<file path="config.mk">
export PLATFORM = asap7
export DESIGN_NAME = pal_cfg_loader_flat
export DESIGN_NICKNAME = d
export VERILOG_FILES = /design/src/rtl/pal_pkg.sv /design/src/rtl/pal_cfg_loader_if.sv /design/src/rtl/pal_cfg_piso.sv /design/src/rtl/pal_cfg_loader.sv /design/src/flat_wrapper.sv
export SDC_FILE = /design/constraint.sdc
export NUM_CORES = 1
export LEC_CHECK = 0
export ABC_AREA = 1
export BUFFER_PORTS_ARGS = -buffer_cell BUFx2_ASAP7_75t_R
export CAP_MARGIN = 15
export CORE_UTILIZATION = 40
export CORNER = BC
export CTS_BUF_LIST = BUFx8_ASAP7_75t_R
export DETAILED_ROUTE_END_ITERATION = 8
export GPL_TIMING_DRIVEN = 0
export PLACE_DENSITY = 0.62
export RECOVER_POWER = 25
export SETUP_SLACK_MARGIN = 10.0
export SLEW_MARGIN = 0
export SYNTH_ARGS = -nofsm -noshare
export SYNTH_HDL_FRONTEND = slang
export SYNTH_HIERARCHICAL = 1
export SYNTH_MINIMUM_KEEP_SIZE = 0
export SYNTH_SLANG_ARGS = --single-unit
</file>
<file path="constraint.sdc">
# times in ps, capacitances in fF
create_clock -name CLK -period 550 [get_ports CLK]
set_input_delay 55 -clock CLK [delete_from_list [all_inputs] [get_ports CLK]]
set_output_delay 55 -clock CLK [all_outputs]
set_load 5 [all_outputs]
</file>
<file path="src/rtl/pal_pkg.sv">
// rtl/pal_pkg.sv - shared PAL configuration types, constants and chain-length helper
package pal_pkg;

  localparam int BYTE_W = 8;

  typedef enum logic [1:0] {
    IDLE   = 2'd0,
    LOAD   = 2'd1,
    SHIFT  = 2'd2,
    FINISH = 2'd3
  } state_t;

  // Chain length is shared with the PAL instance so both sides agree on the bit count.
  function automatic int cfg_bits(input int n, input int p, input int m);
    return 2 * n * p + p * m;
  endfunction

endpackage

</file>
<file path="src/rtl/pal_cfg_loader_if.sv">
// rtl/pal_cfg_loader_if.sv - configuration byte valid/ready handshake
interface pal_cfg_loader_if;
  import pal_pkg::*;

  logic [BYTE_W-1:0] DATA_IN;
  logic              DATA_VALID;
  logic              DATA_READY;

  modport master (output DATA_IN, output DATA_VALID, input DATA_READY);
  modport slave  (input DATA_IN, input DATA_VALID, output DATA_READY);

endinterface

</file>
<file path="src/rtl/pal_cfg_piso.sv">
// rtl/pal_cfg_piso.sv - byte-wide parallel-in/serial-out register, MSB first
module pal_cfg_piso
  import pal_pkg::*;
(
  input  logic              clk,
  input  logic              rst,
  input  logic              load,
  input  logic              shift,
  input  logic [BYTE_W-1:0] din,
  output logic              msb
);

  logic [BYTE_W-1:0] shreg;

  always_ff @(posedge clk or posedge rst) begin
    if (rst) begin
      shreg <= '0;
    end else if (load) begin
      shreg <= din;
    end else if (shift) begin
      shreg <= {shreg[BYTE_W-2:0], 1'b0};
    end
  end

  assign msb = shreg[BYTE_W-1];

endmodule

</file>
<file path="src/rtl/pal_cfg_loader.sv">
// rtl/pal_cfg_loader.sv - serialises configuration bytes onto the PAL CFG shift chain
module pal_cfg_loader
  import pal_pkg::*;
#(
  parameter int N        = 8,
  parameter int P        = 8,
  parameter int M        = 8,
  parameter int CFG_BITS = cfg_bits(N, P, M),
  parameter int CNT_W    = $clog2(CFG_BITS + 1)
) (
  input  logic             CLK,
  input  logic             RES,
  input  logic             START,
  input  logic             ABORT,
  pal_cfg_loader_if.slave  dbus,
  output logic             CFG_OUT,
  output logic             CFG_EN,
  output logic             BUSY,
  output logic             DONE,
  output logic [CNT_W-1:0] BITS_SENT
);

  state_t      state;
  logic [3:0]  byte_left;
  logic [3:0]  first_bits;
  logic [31:0] remaining;
  logic        piso_load;
  logic        piso_shift;
  logic        piso_msb;

  assign dbus.DATA_READY = (state == LOAD);
  assign BUSY            = (state != IDLE);
  assign piso_load       = (state == LOAD) && dbus.DATA_VALID && !ABORT;
  assign piso_shift      = (state == SHIFT) && !ABORT;

  // A short final byte only sends its upper bits; the rest stay in the register and are dropped.
  assign remaining = CFG_BITS - 32'(BITS_SENT);
  always_comb begin
    first_bits = 4'd8;
    if (remaining < 32'd8) first_bits = remaining[3:0];
  end

  pal_cfg_piso u_piso (
    .clk   (CLK),
    .rst   (RES),
    .load  (piso_load),
    .shift (piso_shift),
    .din   (dbus.DATA_IN),
    .msb   (piso_msb)
  );

  always_ff @(posedge CLK or posedge RES) begin
    if (RES) begin
      state     <= IDLE;
      byte_left <= 4'd0;
      BITS_SENT <= '0;
      CFG_OUT   <= 1'b0;
      CFG_EN    <= 1'b0;
      DONE      <= 1'b0;
    end else begin
      CFG_OUT <= 1'b0;
      CFG_EN  <= 1'b0;
      DONE    <= 1'b0;
      if (ABORT && state != IDLE) begin
        state <= IDLE;
      end else begin
        case (state)
          IDLE: begin
            if (START) begin
              state     <= LOAD;
              BITS_SENT <= '0;
            end
          end
          LOAD: begin
            if (dbus.DATA_VALID) begin
              byte_left <= first_bits;
              state     <= SHIFT;
            end
          end
          SHIFT: begin
            CFG_OUT   <= piso_msb;
            CFG_EN    <= 1'b1;
            BITS_SENT <= BITS_SENT + CNT_W'(1);
            byte_left <= byte_left - 4'd1;
            if (byte_left == 4'd1) begin
              if ((BITS_SENT + CNT_W'(1)) == CNT_W'(CFG_BITS)) begin
                state <= FINISH;
                DONE  <= 1'b1;
              end else begin
                state <= LOAD;
              end
            end
          end
          FINISH: state <= IDLE;
          default: state <= IDLE;
        endcase
      end
    end
  end

endmodule
</file>
<file path="src/flat_wrapper.sv">
// flat-port wrapper written by rule: the top's interface ports become plain ports
module pal_cfg_loader_flat import pal_pkg::*;
#(
  parameter int N        = 8,
  parameter int P        = 8,
  parameter int M        = 8,
  parameter int CFG_BITS = cfg_bits(N, P, M),
  parameter int CNT_W    = $clog2(CFG_BITS + 1)
)
  (CLK, RES, START, ABORT, CFG_OUT, CFG_EN, BUSY, DONE, BITS_SENT, dbus_DATA_IN, dbus_DATA_VALID, dbus_DATA_READY);
  pal_cfg_loader_if dbus_i ();
  input  logic CLK;
  input  logic RES;
  input  logic START;
  input  logic ABORT;
  output logic CFG_OUT;
  output logic CFG_EN;
  output logic BUSY;
  output logic DONE;
  output logic [CNT_W-1:0] BITS_SENT;
  input wire logic [$bits(dbus_i.DATA_IN)-1:0] dbus_DATA_IN;
  input wire logic [$bits(dbus_i.DATA_VALID)-1:0] dbus_DATA_VALID;
  output wire logic [$bits(dbus_i.DATA_READY)-1:0] dbus_DATA_READY;
  assign dbus_i.DATA_IN = dbus_DATA_IN;
  assign dbus_i.DATA_VALID = dbus_DATA_VALID;
  assign dbus_DATA_READY = dbus_i.DATA_READY;
  pal_cfg_loader #(.N(N), .P(P), .M(M), .CFG_BITS(CFG_BITS), .CNT_W(CNT_W)) u_core (.CLK(CLK), .RES(RES), .START(START), .ABORT(ABORT), .dbus(dbus_i), .CFG_OUT(CFG_OUT), .CFG_EN(CFG_EN), .BUSY(BUSY), .DONE(DONE), .BITS_SENT(BITS_SENT));
endmodule
</file>
After elaboration in Yosys (flattened, before gate mapping)
Cells that the tools add are included.

cells by class
  add/sub/neg operators = 3
  $mul = 0
  div/mod/pow operators = 0
  $lt $le $gt $ge = 1
  equal/unequal tests = 10
  shift-type cells = 0
  multiplexer cells = 21
  bitwise logic cells = 1
  reductions and logical operators = 13

operators with widths
  kind                 number
  $lt 32x4->1 const B  1
  $mux 8               3
  $pmux 8 s2           1
  $mux 2               5
  $reduce_and 3->1     3
  $sub 8x8->9 const A  1
  $add 8x1->8 const B  1
  $eq 8x8->1 const B   1
  $mux 1               8
  $mux 4               2
  $pmux 2 s4           1
  $pmux 4 s2           1
  $reduce_bool 2->1    4
  $ne 3x2->1 const B   2
  $eq 2x2->1 const B   2
  $eq 4x1->1 const B   1
  $logic_and 1x1->1    4
  $ne 2x2->1 const B   2
  $sub 4x1->4 const B  1
  $ne 3x3->1 const B   1
  $eq 2x1->1 const B   1
  $logic_not 2->1      1
  $logic_not 1->1      1
  $not 1->1            1

word-level totals
  flip-flop bits (word level) = 25
  latch bits = 0
  bits in writable memories = 0
  memory bits (read-only) = 0
  input bits = 13
  logic and storage cells = 56
  memories kept = 0

Logic depth before layout (Yosys ltp)
Gate-level depths: netlist of run 1.

  depth after elaboration = 6
  gate-level depth with buffers = 10

Hierarchy
Netlist of run 1, hierarchy kept.

modules (own cells, without submodules)
  module          instances  cells an instance  area an instance (um^2)
  pal_cfg_loader  1          138                17.627
  pal_cfg_piso    1          56                 7.407

Worst setup path after synthesis of run 1
OpenSTA, ideal clock, no wires.

  path type = register to register
  start point = register u_core.state[1]
  end point = register u_core.u_piso.shreg[4]
  library setup time = 15.0 ps
  arrival = 185.0 ps
  data required time = 535.0 ps
  slack = 350.0 ps
  stages on the path, launching flop included = 9
  path buffers = 1
  clock period less this slack = 200.0 ps
  cells stage by stage = DFFASRHQNx1 -> INVx2 -> NOR2x2 -> NAND2x1 -> NOR2x1 -> BUFx4f -> NOR2x1 -> OAI21x1 -> NAND2x2

on the way
  longest elaborated chain between the ends = 4

RTL lines
  what                                                line                  RTL
  start: declaration                                  pal_cfg_loader.sv:23  state_t state;
  start signal: assignment                            pal_cfg_loader.sv:54  state <= IDLE;
  start signal: assignment                            pal_cfg_loader.sv:65  state <= IDLE;
  start signal: assignment                            pal_cfg_loader.sv:70  state <= LOAD;
  $eq 2x1->1 (*)                                      -
  named net dbus_DATA_READY                           flat_wrapper.sv:23    output wire logic [$bits(dbus_i.DATA_READY)-1:0] dbus_DATA_READY;
  $logic_and 1x1->1 (*) (2 in a row)                  pal_cfg_loader.sv:33  assign piso_load = (state == LOAD) && dbus.DATA_VALID && !ABORT;
  named net u_core.piso_load                          pal_cfg_loader.sv:27  logic piso_load;
  $mux 8 / $reduce_bool 2->1 (equally long branches)  -
  end signal: assignment                              pal_cfg_piso.sv:19    shreg <= din;
  end signal: assignment                              pal_cfg_piso.sv:21    shreg <= {shreg[BYTE_W-2:0], 1'b0};
  end: declaration                                    pal_cfg_piso.sv:13    logic [BYTE_W-1:0] shreg;

Mark *: on every way through the listed nets, which the timed path passes. The rest lies on a longest branch.
A chain may end at the register's enable or synchronous reset.

Final worst setup path of run 1
  start point = register u_core.state[1]
  end point = register u_core.u_piso.shreg[6]

RTL lines
  what                         line                  RTL
  $eq 2x2->1                   pal_cfg_loader.sv:34  assign piso_shift = (state == SHIFT) && !ABORT;
  $logic_and 1x1->1            pal_cfg_loader.sv:34
  named net u_core.piso_shift  pal_cfg_loader.sv:28  logic piso_shift;
  $reduce_bool 2->1 (no line)  -

The timed path passes the listed nets, and every way through them passes these cells.

==> impl_metrics.ini, run 1 <==
[synth]
yosys_warnings = 34
syn_area_sq_um = 25.0
synthTopCellsByArea = DFFASRHQNx1 (38%), NOR2x1 (9.4%), INVx1 (6.6%)
syn-instance-count = 194
yosysSeqAreaShare = 0.379
syn_area_per_cell_sq_um = 0.129
synth_cell_type_count = 24
async_reset_ff_frac = 1.00
synth_ff_type = DFFASRHQNx1
yosys.area.top_type = DFFASRHQNx1
netlist.area_leader.share = 0.379
ys_ff_latch = 25

[timing]
hold_viol_final = 0
skew_ps = 1.77
final_max_slew_viol_count = 0
tightest_slew_ps = 108
setup_tns_ps = 0
setup_viol = 0
relSlewSlack = 0.664
fin_crit_ps = 217
rsz0062_at_grt = false
holdWs_ps = 29.6
fmax_ghz = 4.60
period_share = 0.395

[floorplan]
design.die.area_sq_um = 98.2
io_pins = 26
die_h_um = 9.91
initial_utilization = 0.406
core_region_area_sq_um = 61.7
die_w_um = 9.91
rows = 29

[critical_path]
crit_fanout = 9
arrival_ps = 240
rr_endpoint = u_core/u_piso/shreg[6]$_DFFE_PP0P_
r2r_slack_ps = 333
startpoint_type = flip-flop
crit_start = u_core/state[1]$_DFFE_PP0P_
r2r-start = u_core/state[1]$_DFFE_PP0P_
worstSetupEndpointType = flip-flop
reg2regPathDepth = 7
path_class = flip-flop to flip-flop
cp_data_required_time_ps = 573

[cts]
cts_max_level = 1
cts.repair.resized = 0
clockBufferDepth = 2
cts.sink_count = 25
cts_root_buffer = BUFx8
path_clk_slew_ps = 14
numCtsBuffers = 3
cts_tree = built
clock_latency_ps = 36
cts_setup_buffers = 0
cts_hold_buf = 0

[detailed_routing]
wire_per_inst_um = 1.37
vias = 1646
avgViaCountPerCell = 5.41
wirelength_um = 417
drt_iter0_drc = 20
postRouteAntennaNets = 0
drcViolationCount = 0
drtPass1Iterations = 2

[global_route]
grt_pass1_vias = 1633
grt_pass1_wl_um = 713
grt_max_degree = 18
grt_usage = 0.0574
overflow = 0

[flow_run]
cap_violations = 0

[placement]
gp_congestion = 0.496
portBuffers = 25
dpl.cell_count = 300
hpwl_um = 334

[hold_path]
hold_path_class = input port to async pin

[layout]
syn_to_final_growth_pct = 20.4
layout.nets = 260
final-instance-count-excl-fill = 304
diodes = 0
drive_gt1_frac = 0.256

[power]
ir_worst_vdd_v = 0.00197
cellInternalPower_mw = 0.184
switching_share = 0.461
pwr-share-clk = 0.141
switchingPower_mw = 0.157
seqPwrFrac = 0.301
power_per_cell_area_nw_per_um2 = 11300
pwr-share-comb = 0.559
p_leak_nw = 14.7

[run_status]
status = finished, final reports clean
sequential cells by signal (all words and copies together) (netlist names):
register	cells
u_core/CFG_EN	1
u_core/CFG_OUT	1
u_core/state	2
u_core/byte_left	4
u_core/BITS_SENT	8
u_core/DONE	1
u_core/u_piso/shreg	8
worst max-delay path: stages, from the launching register on:
cell and delay [ps]:
DFFASRHQNx1 60, NOR2x2 28, NAND2x2 22, INVx1 19
BUFx6f 20, NOR2x2 22, NAND2x1 15, NAND2x2 11
stage by stage:
| stage | instance area [sq um] | total power [mW] | setup WS [ps] | util |
|---|---|---|---|---|
| finish | 30.1 | 0.341 | 333 | 0.488 |
| global route | 30.1 | 0.356 | 326 | 0.488 |
| CTS | 30.1 | 0.343 | 335 | 0.488 |
| detailed placement | 29.6 | 0.295 | 335 | 0.479 |
| global placement | 29.6 | 0.294 | 336 | 0.479 |
| floorplan | 26.0 | 0.273 | 350 | - |
how the worst max path moves through the flow:
stage / end / slack (ps)
4_1_cts: u_core/u_piso/shreg[6]$_DFFE_PP0P_ / 335
3_3_place_gp: u_core/u_piso/shreg[4]$_DFFE_PP0P_ / 336
2_1_floorplan: u_core/u_piso/shreg[4]$_DFFE_PP0P_ / 350
6_report: u_core/u_piso/shreg[6]$_DFFE_PP0P_ / 333
5_1_grt: u_core/u_piso/shreg[6]$_DFFE_PP0P_ / 326
3_5_place_dp: u_core/u_piso/shreg[4]$_DFFE_PP0P_ / 335
cells in the mapped netlist, drive strengths merged (3+ instances only):
library cell / n
AND2: 10
AND3: 6
AO21: 3
AOI21: 13
BUF: 3
DFFASRHQN: 25
INV: 41
NAND2: 23
NAND3: 6
NOR2: 30
NOR3: 4
OA21: 8
OAI21: 13
XOR2: 3
layout by cell type (no fill, tap or decap), types with 4 or more instances in the layout:
cell and instances:
TIEHIx1 25, OAI21x1 13, INVx1 38, NAND2x1 19
NAND3x1 6, AND2x2 10, AOI21x1 13, BUFx2 25
NOR3x1 4, NAND2x2 4, OA21x2 8, AND3x1 6
NOR2x1 27, DFFASRHQNx1 25
logic make-up (layout without fill, tap and decap cells):
group / Yosys count / after routing / synth area share
other: 2 / 25 / 0.00349
AO/OA/AOI/OAI: 39 / 39 / 0.176
AND/OR/NAND/NOR: 81 / 81 / 0.330
XOR/XNOR: 3 / 3 / 0.0192
buffers and inverters: 44 / 73 / 0.0932
flip-flops: 25 / 25 / 0.379
layer usage:
layer	vias to the layer above	global-route usage	wire length [um]
M7	-	0	0
M4	24	0.0174	31
M5	0	0.0229	18
M3	67	0.108	195
M2	879	0.134	171
M1	676	-	-
M6	0	0	0
power by group through the flow:
stage	Clock [mW]	Combinational [mW]	Sequential [mW]
2_1_floorplan	0	0.171	0.102
3_3_place_gp	0	0.190	0.104
3_5_place_dp	0	0.191	0.104
4_1_cts	0.0492	0.192	0.103
5_1_grt	0.0509	0.201	0.104
6_report	0.0480	0.190	0.102
cell type report:
type | count | area [sq um]
Buffer | 3 | 0.408
Tie cell | 25 | 1.09
Clock buffer | 3 | 0.525
Timing Repair Buffer | 25 | 1.82
Tap cell | 58 | 1.69
Multi-Input combinational cell | 123 | 13.1
Clock inverter | 1 | 0.0583
Sequential cell | 25 | 9.48
Inverter | 41 | 1.92
Fill cell | 354 | 31.6
No activity file was read; power rests on OpenSTA's default activity.
==> inputs of run 2 (changes only) <==
--- a/config.mk
+++ b/config.mk
@@ -13,7 +13,7 @@
 export CTS_BUF_LIST = BUFx8_ASAP7_75t_R
 export DETAILED_ROUTE_END_ITERATION = 8
 export GPL_TIMING_DRIVEN = 0
-export PLACE_DENSITY = 0.62
+export PLACE_DENSITY = 0.64
 export RECOVER_POWER = 25
 export SETUP_SLACK_MARGIN = 10.0
 export SLEW_MARGIN = 0
==> constraint.sdc (replaced) <==
# times in ps, capacitances in fF
create_clock -name CLK -period 180 [get_ports CLK]
set_input_delay 18 -clock CLK [delete_from_list [all_inputs] [get_ports CLK]]
set_output_delay 18 -clock CLK [all_outputs]
set_load 5 [all_outputs]
==> impl_metrics.ini, run 2 (synthesis gave the netlist of run 1 again) <==
[run_status]
status = finished, final reports clean

[layout]
syn_to_final_growth_pct = 30.8
reg_top3 = u_core/BITS_SENT x8, u_core/u_piso/shreg x8, u_core/byte_left x4
final-instance-count-excl-fill = 328
drive_gt1_frac = 0.348
final_common_cell = INVx1
layout.nets = 284
final_cell_mix = INVx1 (36), BUFx2 (28), NOR2x1 (26)
n_fill_cell = 350
design_area_sq_um = 32.7
diodes = 0

[critical_path]
path_cells = INVx2 > NOR2x2 > NAND2x2 > NOR2x2 > BUFx6f > NOR2x1 > OAI21x1 > NAND2x2
worstSetupEndpointType = flip-flop
rr_endpoint = u_core/u_piso/shreg[7]$_DFFE_PP0P_
startpoint_type = flip-flop
critical_path.max_stage_delay_ps = 55
r2r_slack_ps = 3
reg2regPathDepth = 8
path_class = flip-flop to flip-flop
crit_start = u_core/state[1]$_DFFE_PP0P_
crit_buf_inv = 2
crit_fanout = 8
arrival_ps = 199
cp_data_required_time_ps = 203
critPathTopFamily = simple AND/OR/NAND/NOR gates
slowest_stage = DFFASRHQNx1
r2r-start = u_core/state[1]$_DFFE_PP0P_

[hold_path]
hold_path_class = input port to async pin

[detailed_routing]
wl_m4_um = 23
wirelength_um = 446
drt_iter0_drc = 9
vias = 1764
drcViolationCount = 0
drtPass1Iterations = 3
m2_length_um = 186
wire_per_inst_um = 1.36
avgViaCountPerCell = 5.38
dr_wl_m3_um = 219
postRouteAntennaNets = 0

[floorplan]
io_pins = 26
rows = 29
core_region_area_sq_um = 61.7
die_h_um = 9.91
initial_utilization = 0.406
die_w_um = 9.91
design.die.area_sq_um = 98.2

[power]
ir_worst_vdd_v = 0.00816
p_leak_nw = 17.4
power_per_cell_area_nw_per_um2 = 35300

[flow_run]
cap_violations = 0

[placement]
dp_slack_ps = -24.6
portBuffers = 25
placed_cell_area_sq_um = 29.7
hpwl_um = 339
dpl.cell_count = 300
gp_congestion = 0.515

[global_route]
grt_max_degree = 18
grt_usage = 0.0593
overflow = 0
grt_pass1_vias = 1681
grt_pass1_wl_um = 756

[cts]
cts_root_buffer = BUFx8
path_clk_slew_ps = 14
cts_max_level = 1
clockBufferDepth = 2
cts_tree = built
cts.sink_count = 25
numCtsBuffers = 3
clock_latency_ps = 35

[timing]
skew_ps = 1.66
setup_viol = 0
relSlewSlack = 0.662
period_share = 0.981
fin_crit_ps = 177
tightest_slew_ps = 108
rsz0062_at_grt = true
hold_viol_final = 0
final_max_slew_viol_count = 0
fmax_ghz = 5.66
layout_setup_ws_ps = 3.37
-- run 2: worst max path at each step --
stage / slack, ps / depth (start not counted) / end
after floorplan: -10 / 8 / u_core/u_piso/shreg[4]$_DFFE_PP0P_
after global placement: -25 / 8 / u_core/u_piso/shreg[4]$_DFFE_PP0P_
after detailed placement: -25 / 8 / u_core/u_piso/shreg[7]$_DFFE_PP0P_
after CTS: 6 / 4 / BUSY
after global routing: -1 / 8 / u_core/u_piso/shreg[7]$_DFFE_PP0P_
final: 3 / 8 / u_core/u_piso/shreg[7]$_DFFE_PP0P_
-- run 2: repair_timing --
item,CTS,global route
endpoints found under the setup margin,16,16
gates resized for setup,3,11
setup buffers,16,2
cloned,1,0
pin swaps,5,2
hold buffers,5,0
hold endpoints to repair,12,0
-- run 2: through the flow --
| step | power [mW] | hold WS, ps | utilization | TNS, ps |
|---|---|---|---|---|
| global placement | 0.900 | 30.1 | 0.481 | -184 |
| floorplan | 0.836 | 15.3 | - | -56.4 |
| CTS | 1.13 | 5.03 | 0.523 | 0 |
| finish | 1.16 | 4.39 | 0.530 | 0 |
| detailed placement | 0.905 | 29.9 | 0.481 | -175 |
| global route | 1.20 | 4.85 | 0.530 | -1.75 |
-- run 2: final cells by class --
cell class / count / area (sq um) / share of cell area
Timing Repair Buffer: 48 / 3.94 / 0.120
Sequential cell: 25 / 9.48 / 0.290
Inverter: 41 / 1.97 / 0.0601
Multi-Input combinational cell: 124 / 13.5 / 0.414
Tap cell: 58 / 1.69 / 0.0517
Tie cell: 25 / 1.09 / 0.0334
Clock buffer: 3 / 0.525 / 0.0160
Clock inverter: 1 / 0.0583 / 0.00178
Buffer: 3 / 0.437 / 0.0134
-- run 2: worst min-delay path, stage by stage --
cell	delay [ps]
BUFx2	10
BUFx2	13
INVx1	22
-- run 2: where the power goes --
group / internal (mW) / total, mW / leakage (nW) / switching, mW
Sequential: 0.261 / 0.313 / 2.72 / 0.0520
Clock: 0.0778 / 0.146 / 0.489 / 0.0685
Combinational: 0.302 / 0.696 / 14.2 / 0.393
Total: 0.641 / 1.16 / 17.4 / 0.514
-- run 2: metal layers --
layer	global-route usage	up-vias	share of wire
M7	0	-	0
M6	0	0	0
M5	0.0207	0	0.036
M4	0.0108	21	0.052
M3	0.118	60	0.49
M2	0.140	957	0.42
M1	-	726	-
==> inputs of run 3 (changes only) <==
--- a/config.mk
+++ b/config.mk
@@ -8,17 +8,15 @@
 export ABC_AREA = 1
 export BUFFER_PORTS_ARGS = -buffer_cell BUFx2_ASAP7_75t_R
 export CAP_MARGIN = 15
-export CORE_UTILIZATION = 40
+export CORE_UTILIZATION = 53
 export CORNER = BC
 export CTS_BUF_LIST = BUFx8_ASAP7_75t_R
 export DETAILED_ROUTE_END_ITERATION = 8
 export GPL_TIMING_DRIVEN = 0
-export PLACE_DENSITY = 0.64
+export PLACE_DENSITY = 0.8
 export RECOVER_POWER = 25
 export SETUP_SLACK_MARGIN = 10.0
 export SLEW_MARGIN = 0
 export SYNTH_ARGS = -nofsm -noshare
 export SYNTH_HDL_FRONTEND = slang
-export SYNTH_HIERARCHICAL = 1
-export SYNTH_MINIMUM_KEEP_SIZE = 0
 export SYNTH_SLANG_ARGS = --single-unit
==> impl_metrics.ini, run 3 <==
[run_status]
status = finished, final reports clean

[synth]
synthTopCellsByArea = DFFASRHQNx1 (40%), OAI21x1 (7.9%), NAND2x1 (6.7%)
yosysSeqAreaShare = 0.401
yosys_warnings = 1
synth_ff_type = DFFASRHQNx1
netlist.area_leader.share = 0.401
synth_cell_type_count = 26
syn-instance-count = 171
ys_ff_latch = 25
yosys.area.top_type = DFFASRHQNx1
syn_area_per_cell_sq_um = 0.138
async_reset_ff_frac = 1.00
syn_area_sq_um = 23.6
yosysMostFrequentCell = INVx1
synth_common_cells = INVx1 (28), DFFASRHQNx1 (25), NAND2x1 (18)

[timing]
rsz0062_at_grt = true
period_share = 0.949
setup_viol = 0
hold_viol_final = 0
tightest_slew_ps = 156
final_max_slew_viol_count = 0
skew_ps = 2.22
fin_crit_ps = 171
fmax_ghz = 5.85
relSlewSlack = 0.513

[cts]
cts_tree = built
clock_latency_ps = 35
cts_root_buffer = BUFx8
clockBufferDepth = 2
cts_max_level = 1
numCtsBuffers = 3
cts.sink_count = 25
path_clk_slew_ps = 13

[layout]
utilization = 0.722
final_cell_mix = BUFx2 (32), INVx1 (25), DFFASRHQNx1 (25), TIEHIx1 (25), BUFx3 (21)
final-instance-count-excl-fill = 300
reg_top3 = u_core.BITS_SENT x8, u_core.u_piso.shreg x8, u_core.byte_left x4
layout.nets = 266
diodes = 0
drive_gt1_frac = 0.361
final_common_cell = BUFx2
syn_to_final_growth_pct = 31.5

[detailed_routing]
wirelength_um = 424
wire_per_inst_um = 1.41
drt_iter0_drc = 37
drtPass1Iterations = 2
dr_wl_m3_um = 211
drcViolationCount = 0
postRouteAntennaNets = 0
m2_length_um = 158
wl_m4_um = 31
avgViaCountPerCell = 5.76
vias = 1728

[global_route]
grt_max_degree = 26
grt_usage = 0.0672
grt_pass1_vias = 1542
grt_pass1_wl_um = 657
overflow = 0

[critical_path]
crit_fanout = 10
worstSetupEndpointType = flip-flop
arrival_ps = 193
path_class = flip-flop to flip-flop
startpoint_type = flip-flop
cp_data_required_time_ps = 202
r2r_slack_ps = 9

[floorplan]
io_pins = 26
core_region_area_sq_um = 43.0
initial_utilization = 0.549
die_w_um = 8.68
rows = 24
die_h_um = 8.68
design.die.area_sq_um = 75.3

[flow_run]
cap_violations = 0

[power]
p_leak_nw = 16.7
power_per_cell_area_nw_per_um2 = 34500
ir_worst_vdd_v = 0.00820

[placement]
portBuffers = 25
dpl.cell_count = 268
gp_congestion = 0.491
hpwl_um = 307

[hold_path]
hold_path_class = input port to flip-flop
## run 3: cell types whose count changed after synthesis, sizes merged, moves of 2 or more
cell | before | now
OAI21 | 13 | 16
AND2 | 10 | 4
NOR3 | 4 | 0
NAND2 | 23 | 21
AOI21 | 13 | 5
AND3 | 6 | 10
AO21 | 3 | 5
OA21 | 8 | 3
XOR2 | 3 | 5
INV | 41 | 32
AOI22 | 0 | 8
NOR2 | 30 | 20
## run 3: logic make-up after synthesis
logic type                Yosys count  synth area share
buffers and inverters              36            0.0827
other                               1           0.00185
AOI/OAI and AO/OA                  42             0.217
xor gates and xnor gates            6            0.0407
DFF                                25             0.401
and+or+nand+nor                    61             0.257
## run 3: timing repair
item / 4_1_cts / 5_1_grt
setup buffers: 5 / 16
endpoints found under the setup margin: 22 / 16
endpoints found under the hold margin: 7 / 0
hold buffers: 7 / 0
pin swaps: 1 / 8
resized for setup: 1 / 4
## run 3: worst paths after layout
kind                                                          from                                 end  cells after the start
worst max register to register         u_core.state[0]$_DFFE_PP0P_  u_core.u_piso.shreg[6]$_DFFE_PP0P_                      6
max in group asynchronous                                      RES     u_core.BITS_SENT[4]$_DFFE_PP0P_                      2
worst min-delay path                               dbus_DATA_IN[5]  u_core.u_piso.shreg[5]$_DFFE_PP0P_                      4
worst min register to register  u_core.u_piso.shreg[1]$_DFFE_PP0P_  u_core.u_piso.shreg[1]$_DFFE_PP0P_                      1
worst max-delay path                   u_core.state[0]$_DFFE_PP0P_  u_core.u_piso.shreg[6]$_DFFE_PP0P_                      6
min in group asynchronous                                      RES            u_core.CFG_OUT$_DFF_PP0_                      2
## run 3: report_power, final
part | internal, mW | switching, mW | leakage, nW
clock | 0.0777 | 0.0665 | 0.489
combinational | 0.286 | 0.333 | 13.6
sequential | 0.255 | 0.0532 | 2.69
total | 0.618 | 0.453 | 16.7
## run 3: per-layer routing
layer	vias up	GRT usage	share of wire
M1	686	-	-
M2	930	0.149	0.37
M3	89	0.131	0.50
M4	23	0.0162	0.073
M5	0	0.0322	0.052
M6	0	0	0
M7	-	0	0
## run 3: worst max-delay path, stage by stage, from the launching register on
cell and delay [ps]:
DFFASRHQNx1 46, BUFx3 20, AND3x1 15, BUFx4f 19, NOR2x2 25, INVx4 14, OAI21x1 11
## run 3: cell type report
cell class / instances / area [sq um]
buffer: 4 / 0.496
clock buffer: 3 / 0.525
clock inverter: 1 / 0.0583
fill: 237 / 12.0
inverter: 32 / 1.57
multi-input combinational: 109 / 12.2
sequential: 25 / 9.48
tap: 48 / 1.40
tie: 25 / 1.09
timing repair buffer: 53 / 4.23
## run 3: stage by stage
| stage | hold slack, ps | cell area [sq um] | TNS [ps] | power, mW | worst slack, ps |
|---|---|---|---|---|---|
| after floorplan | 18.0 | 24.7 | 0 | 0.760 | 2.31 |
| after global placement | 31.1 | 27.9 | -23.6 | 0.819 | -4.90 |
| after detailed placement | 31.2 | 27.9 | -30.6 | 0.824 | -5.74 |
| after CTS | 3.41 | 29.5 | 0 | 0.997 | 10.6 |
| after global routing | 4.15 | 31.1 | 0 | 1.11 | 6.24 |
| final | 4.37 | 31.1 | 0 | 1.07 | 9.17 |
